--- config.mk ---
export PLATFORM = ihp-sg13g2
export DESIGN_NAME = shared_exp_scheduler
export DESIGN_NICKNAME = d
export VERILOG_FILES = /design/src/rtl/shared_exp_scheduler.sv
export SDC_FILE = /design/constraint.sdc
export NUM_CORES = 1
export LEC_CHECK = 0
export BUFFER_PORTS_ARGS = -buffer_cell sg13g2_buf_1
export CAP_MARGIN = 20
export CORE_UTILIZATION = 60
export DETAILED_ROUTE_END_ITERATION = 16
export GPL_TIMING_DRIVEN = 0
export PLACE_DENSITY_LB_ADDON = 0.1
export SLEW_MARGIN = 20
export SYNTH_ARGS = -nofsm -noshare
export SYNTH_HDL_FRONTEND = slang
export SYNTH_SLANG_ARGS = --single-unit
--- constraint.sdc ---
create_clock -name i_clk -period 10.6 [get_ports i_clk]
set_input_delay 1.06 -clock i_clk [delete_from_list [all_inputs] [get_ports i_clk]]
set_output_delay 1.06 -clock i_clk [all_outputs]
set_load 0.02 [all_outputs]
--- src/rtl/shared_exp_scheduler.sv ---
// Multi-beat MX shared-exponent scheduler: folds `lanes` exponents per beat
// through a max tree into a running block maximum, then presents one result.
module shared_exp_max2 #(
  parameter int width = 8
) (
  input  logic [width-1:0] a,
  input  logic [width-1:0] b,
  output logic [width-1:0] y
);
  assign y = (a > b) ? a : b;
endmodule

module shared_exp_scheduler #(
  parameter int width     = 8,
  parameter int length    = 32,
  parameter int lanes     = 8,
  parameter int elem_emax = 0,
  localparam int BEATS    = length / lanes,
  localparam int IW       = (BEATS > 1) ? $clog2(BEATS) : 1
) (
  input  logic             i_clk,
  input  logic             i_rst,
  input  logic             i_valid,
  output logic             o_ready,
  input  logic [width-1:0] i_exps [lanes],
  output logic             o_valid,
  input  logic             i_ready,
  output logic [width-1:0] o_e_max,
  output logic [width-1:0] o_e_shared,
  output logic [IW-1:0]    o_beat_idx
);
  localparam int LV = $clog2(lanes);
  localparam logic [width-1:0] EMAX = width'(elem_emax);
  localparam logic [IW-1:0]    LAST = IW'(BEATS - 1);

  generate
    if (lanes < 1 || (lanes & (lanes - 1)) != 0) begin : g_bad_lanes
      $error("shared_exp_scheduler: lanes must be a power of two");
    end
    if ((length % lanes) != 0 || length < lanes) begin : g_bad_length
      $error("shared_exp_scheduler: length must be a multiple of lanes");
    end
    if (elem_emax < 0 || longint'(elem_emax) >= (longint'(1) << width)) begin : g_bad_emax
      $error("shared_exp_scheduler: elem_emax does not fit in width bits");
    end
  endgenerate

  // Level l of the tree holds lanes>>l partial maxima; level LV is the beat max.
  generate
    for (genvar l = 0; l <= LV; l++) begin : g_lvl
      logic [width-1:0] v [lanes >> l];
      if (l == 0) begin : g_leaf
        for (genvar i = 0; i < lanes; i++) begin : g_in
          assign v[i] = i_exps[i];
        end
      end else begin : g_node
        for (genvar i = 0; i < (lanes >> l); i++) begin : g_max
          shared_exp_max2 #(.width(width)) u_max (
            .a (g_lvl[l-1].v[2*i]),
            .b (g_lvl[l-1].v[2*i+1]),
            .y (v[i])
          );
        end
      end
    end
  endgenerate

  logic [width-1:0] beat_max, nxt_acc, nxt_shared, acc;
  logic [IW-1:0]    beat_cnt;

  typedef enum logic {ACCUM = 1'b0, OUT = 1'b1} state_t;
  state_t state;

  assign beat_max   = g_lvl[LV].v[0];
  // Beat 0 reloads so the previous block's maximum never leaks forward.
  assign nxt_acc    = (beat_cnt == '0) ? beat_max : ((acc > beat_max) ? acc : beat_max);
  assign nxt_shared = (nxt_acc > EMAX) ? nxt_acc - EMAX : '0;

  always_ff @(posedge i_clk) begin
    if (i_rst) begin
      state      <= ACCUM;
      beat_cnt   <= '0;
      acc        <= '0;
      o_e_shared <= '0;
    end else begin
      case (state)
        ACCUM: if (i_valid) begin
          acc <= nxt_acc;
          if (beat_cnt == LAST) begin
            beat_cnt   <= '0;
            o_e_shared <= nxt_shared;
            state      <= OUT;
          end else begin
            beat_cnt <= beat_cnt + IW'(1);
          end
        end
        OUT: if (i_ready) state <= ACCUM;
      endcase
    end
  end

  assign o_ready    = (state == ACCUM);
  assign o_valid    = (state == OUT);
  assign o_e_max    = acc;
  assign o_beat_idx = beat_cnt;
endmodule

==> After elaboration in Yosys (flattened, before gate mapping) <==
Index checks and enable logic that the tools add are counted.
{ "totals": {"regBits": 19, "input_bits": 68, "out_inout_bits": 20, "elab_cells": 34} }
{ "op_classes": {"n_addsub": 1, "n_lt_le_gt_ge": 9, "eq_ne": 1, "n_mux": 15, "n_bitwise": 1, "reduce_logical": 3} }
{ "op_table": {"columns": ["operator", "n"], "rows": [
  ["$mux 8", 10],
  ["$gt 8x8->1", 8],
  ["$gt 8x1->1 const B", 1],
  ["$mux 1", 3],
  ["$reduce_and 3->1", 1],
  ["$add 2x1->2 const B", 1],
  ["$eq 2x2->1 const B", 1],
  ["$logic_not 2->1", 1],
  ["$mux 2", 1],
  ["$pmux 1 s2", 1],
  ["$reduce_and 2->1", 1],
  ["$not 1->1", 1]
]} }

==> Longest topological paths before layout <==
{ "depth": {"ltp_word": 11, "mapped_depth": 31, "depth_no_buf": 21} }

==> Cells and area by module <==
Synthesis repeated with hierarchy kept, for this count alone.
{ "hier_totals": {"hier_cells": 484, "hier_area_um2": 6063.6} }
{ "modules_own_cells": {"columns": ["module", "instances", "cells_each", "area_per_inst_um2", "seq_area_each_um2"], "rows": [
  ["shared_exp_max2", 7, 48, 546.1, 0.0],
  ["shared_exp_scheduler", 1, 148, 2240.7, 930.8]
]} }

==> Worst setup path after synthesis <==
Ideal clock, no wire load.
{ "synth_path": {"path_kind": "input to register", "startpoint": "in i_exps[31] (netlist name)", "endpoint": "reg acc[4], in the netlist o_e_max[4]", "setup_time_ps": 122, "arrival_ps": 4519, "required_ps": 10478, "slack_ps": 5959, "stages": 31, "n_path_buf": 10, "path_cell_list": "or2_1 -> buf_4 -> a221oi_1 -> nor3_2 -> a21o_1 -> buf_4 -> nor2_2 -> mux2_1 -> buf_8 -> o21ai_1 -> a21oi_1 -> a221oi_1 -> buf_4 -> and2_2 -> buf_8 -> mux2_2 -> buf_8 -> a22oi_1 -> and2_1 -> buf_8 -> a21o_2 -> buf_8 -> nand2_2 -> buf_8 -> mux2_2 -> o21ai_1 -> a21o_1 -> a221oi_1 -> buf_4 -> nor2_2 -> mux2_1"} }
{ "synth_between": {"elab_chain_cells": 9} }
{ "synth_rtl": {"columns": ["element", "line_no", "text"], "rows": [
  ["start: declaration", "25", "input logic [width-1:0] i_exps [lanes],"],
  ["$gt 8x8->1", "10", "assign y = (a > b) ? a : b;"],
  ["$mux 8 (*)", "10", null],
  ["$gt 8x8->1", "10", null],
  ["$mux 8 (*)", "10", null],
  ["$gt 8x8->1", "10", null],
  ["$mux 8 (*)", "10", null],
  ["$gt 8x8->1", "76", "assign nxt_acc = (beat_cnt == '0) ? beat_max : ((acc > beat_max) ? acc : beat_max);"],
  ["$mux 8", "76", null],
  ["$mux 8 (*)", "76", null],
  ["end signal: assignment", "88", "acc <= nxt_acc;"],
  ["end: declaration", "68", "logic [width-1:0] beat_max, nxt_acc, nxt_shared, acc;"]
]} }
Mark *: on every way between the ends. The rest lies on a longest branch, timed or not.
A chain may end at the register's enable or synchronous reset.

==> Worst setup path in the final report <==
{ "layout_path": {"startpoint": "in i_exps[7] (netlist name)", "endpoint": "reg acc[1], in the netlist o_e_max[1]"} }
The elaborated chain is that of the path after synthesis.

==> flow_summary.json <==
{
  "grt_use_metal2_pct": 25.63,
  "grt_start_max_net_pins": 9,
  "grt_pass1_vias": 4383,
  "maxSlewViolCount": 0,
  "antenna_found_initial": 0,
  "grt-ovfl-total": 0,
  "drv_fanout": 0,
  "synthTopCellsByArea": "dfrbpq_1, mux2_1, nand2_1",
  "area_delta_synth_final_pct": 12.34,
  "port-buffer-count": 85,
  "synth_cells": 604,
  "yosys.area.top_type": "dfrbpq_1",
  "clock_sinks": 19,
  "cts_tree": "built",
  "cp.required_ps": 10670,
  "clock_latency_ps": 190,
  "yosys_warnings": 1,
  "place_congestion": 0.5732,
  "dr.pass1.iters": 5,
  "period_share_pct": 51.89,
  "antenna_cells": 0,
  "power_density_mw_per_mm2": 52.35,
  "initial_utilization_pct": 61.85,
  "ys_seq_elements": 19,
  "chipHeight_um": 143.8,
  "rr_worst_depth": 11,
  "syn_area_mm2": 0.007102,
  "htreeDepth": 2,
  "holdPathStages": 2,
  "relSlewSlack_pct": 87.74,
  "busiest_layer": "Metal2",
  "ys.flop_type": "dfrbpq_1",
  "p_leak_nw": 247.8,
  "nNetsFinal": 789,
  "critPathKind": "input port to flip-flop",
  "synthDominantCellAreaShare_pct": 13.11,
  "post_cts_resized": 0,
  "nWellTaps": 0,
  "cts_buffers": 5,
  "crit_slowest_cell": "or4_1",
  "pin_count": 88,
  "cts_root_buffer": "buf_4",
  "grtUsageTotal_pct": 10.08,
  "finalPower_w": 0.0004177,
  "finalHoldViolCount": 0,
  "finalCriticalPeriod_ps": 5500,
  "hold_buffers": 0,
  "rsz0062_at_grt": "no",
  "routed_wl_mm": 15.56,
  "final_layout_size_suffix_gt1_share_pct": 7.361,
  "die_w_um": 143.8,
  "startpoint_type": "input port",
  "slowest_delay_ps": 240,
  "cp_common_cell": "buf_8",
  "worstMarginPinSlew_ps": 307.3,
  "status": "finished, final reports clean",
  "clk_pin_slew_worst_paths_ps": 50,
  "max_freq_ghz": 0.1818,
  "ys_types": 38,
  "grt.metal4_usage_pct": 0.04524,
  "cts_buffer_depth": 2,
  "end_kind": "flip-flop",
  "place_hpwl_mm": 13.35,
  "dieArea_mm2": 0.02068,
  "ys_top_cells_by_count": "nand2_1, inv_1, mux2_1, o21ai_1",
  "setup_tns_ps": 0,
  "vias": 4492,
  "drc": 0,
  "setup_violations": 0,
  "rows": 28,
  "coreArea_mm2": 0.01148,
  "synth.most_common_cell": "nand2_1",
  "initialDrtViolationCount": 303,
  "yosysSeqAreaShare_pct": 13.11,
  "use_metal3_pct": 15.76,
  "vias_per_cell": 6.239,
  "cap_violations": 0,
  "cts_setup_buffers": 0,
  "syn_area_per_cell_um2": 11.76,
  "grt_pass1_wl_mm": 25.05,
  "hold_class": "flip-flop to flip-flop",
  "crit_cells": 35,
  "wl_per_cell_um": 21.62,
  "crit_family": "buffers and inverters",
  "arrival_ps": 5570,
  "worstPathMaxFanout": 8,
  "crit_buf_inv": 15,
  "ir_worst_vdd_mv": 1.053,
  "drtAntennaViolNets": 0,
  "skew_ps": 6.995
}
==> stage by stage <==
| stage | setup WS [ps] | instance area [um2] | std cells | hold slack, ps | utilization (%) |
|---|---|---|---|---|---|
| 2_1_floorplan | 5959 | 7232 | 622 | 332.5 | - |
| 3_3_place_gp | 5490 | 7849 | 707 | 280.5 | 68.36 |
| 3_5_place_dp | 4944 | 7900 | 714 | 289.7 | 68.81 |
| 4_1_cts | 5127 | 7978 | 720 | 302.4 | 69.48 |
| 5_1_grt | 4787 | 7978 | 720 | 336.9 | 69.48 |
| 6_report | 5100 | 7978 | 720 | 304.3 | 69.48 |
==> registers in the layout (all words and copies together) (netlist names) <==
register	cells
o_e_max	8
o_e_shared	8
o_beat_idx	2
o_valid	1
==> per-layer routing <==
metal	share of wire [%]	vias to the layer above	wire length [um]
Metal5	0.14	-	22
Metal4	3.4	3	524
Metal3	44	155	6788
Metal2	53	1992	8229
Metal1	-	2342	-
==> layout make-up <==
class	count	area, um2
clock inverter	1	5.443
clock buffer	5	72.58
tie	19	137.9
sequential	19	930.8
buffer	37	450.0
inverter	46	250.4
fill	657	3504
multi-input combinational	501	5463
timing repair buffer	92	667.7
==> cell usage in the layout (no fill, tap or decap), types with 18 or more instances in the layout <==
cell / instances
xnor2_1: 25
nor2_1: 38
mux2_1: 42
dfrbpq_1: 19
o21ai_1: 39
inv_1: 47
buf_1: 106
a21oi_1: 38
nand2b_1: 29
and2_1: 18
a221oi_1: 19
tiehi: 19
nand3_1: 36
nand2_1: 62
==> final timing paths <==
kind / from / to / slack (ps)
worst max-delay path: i_exps[7] / o_e_max[1] / 5100
worst max register to register: o_e_max[3] / o_e_max[1] / 8920
worst min register to register: o_e_shared[1] / o_e_shared[1] / 300
worst min-delay path: o_e_shared[1] / o_e_shared[1] / 300
==> where the power goes <==
group | switching, W | internal (W)
Sequential | 0.00000603 | 0.000107
Combinational | 0.000145 | 0.000125
Clock | 0.0000164 | 0.0000176
==> worst min-delay path: stages, from the launching register on <==
cell	delay [ps]
dfrbpq_1	180
nand2_1	40
o21ai_1	50
==> cells by family after synthesis <==
family,count (synthesis),synth area share (%)
simple gates,278,36.13
mux,45,11.57
buf+inv,83,9.863
other cells,1,0.1022
xor+xnor,42,8.585
flops,19,13.11
compound gates,136,20.64
Note: power is estimated with default switching activity, not from simulation.
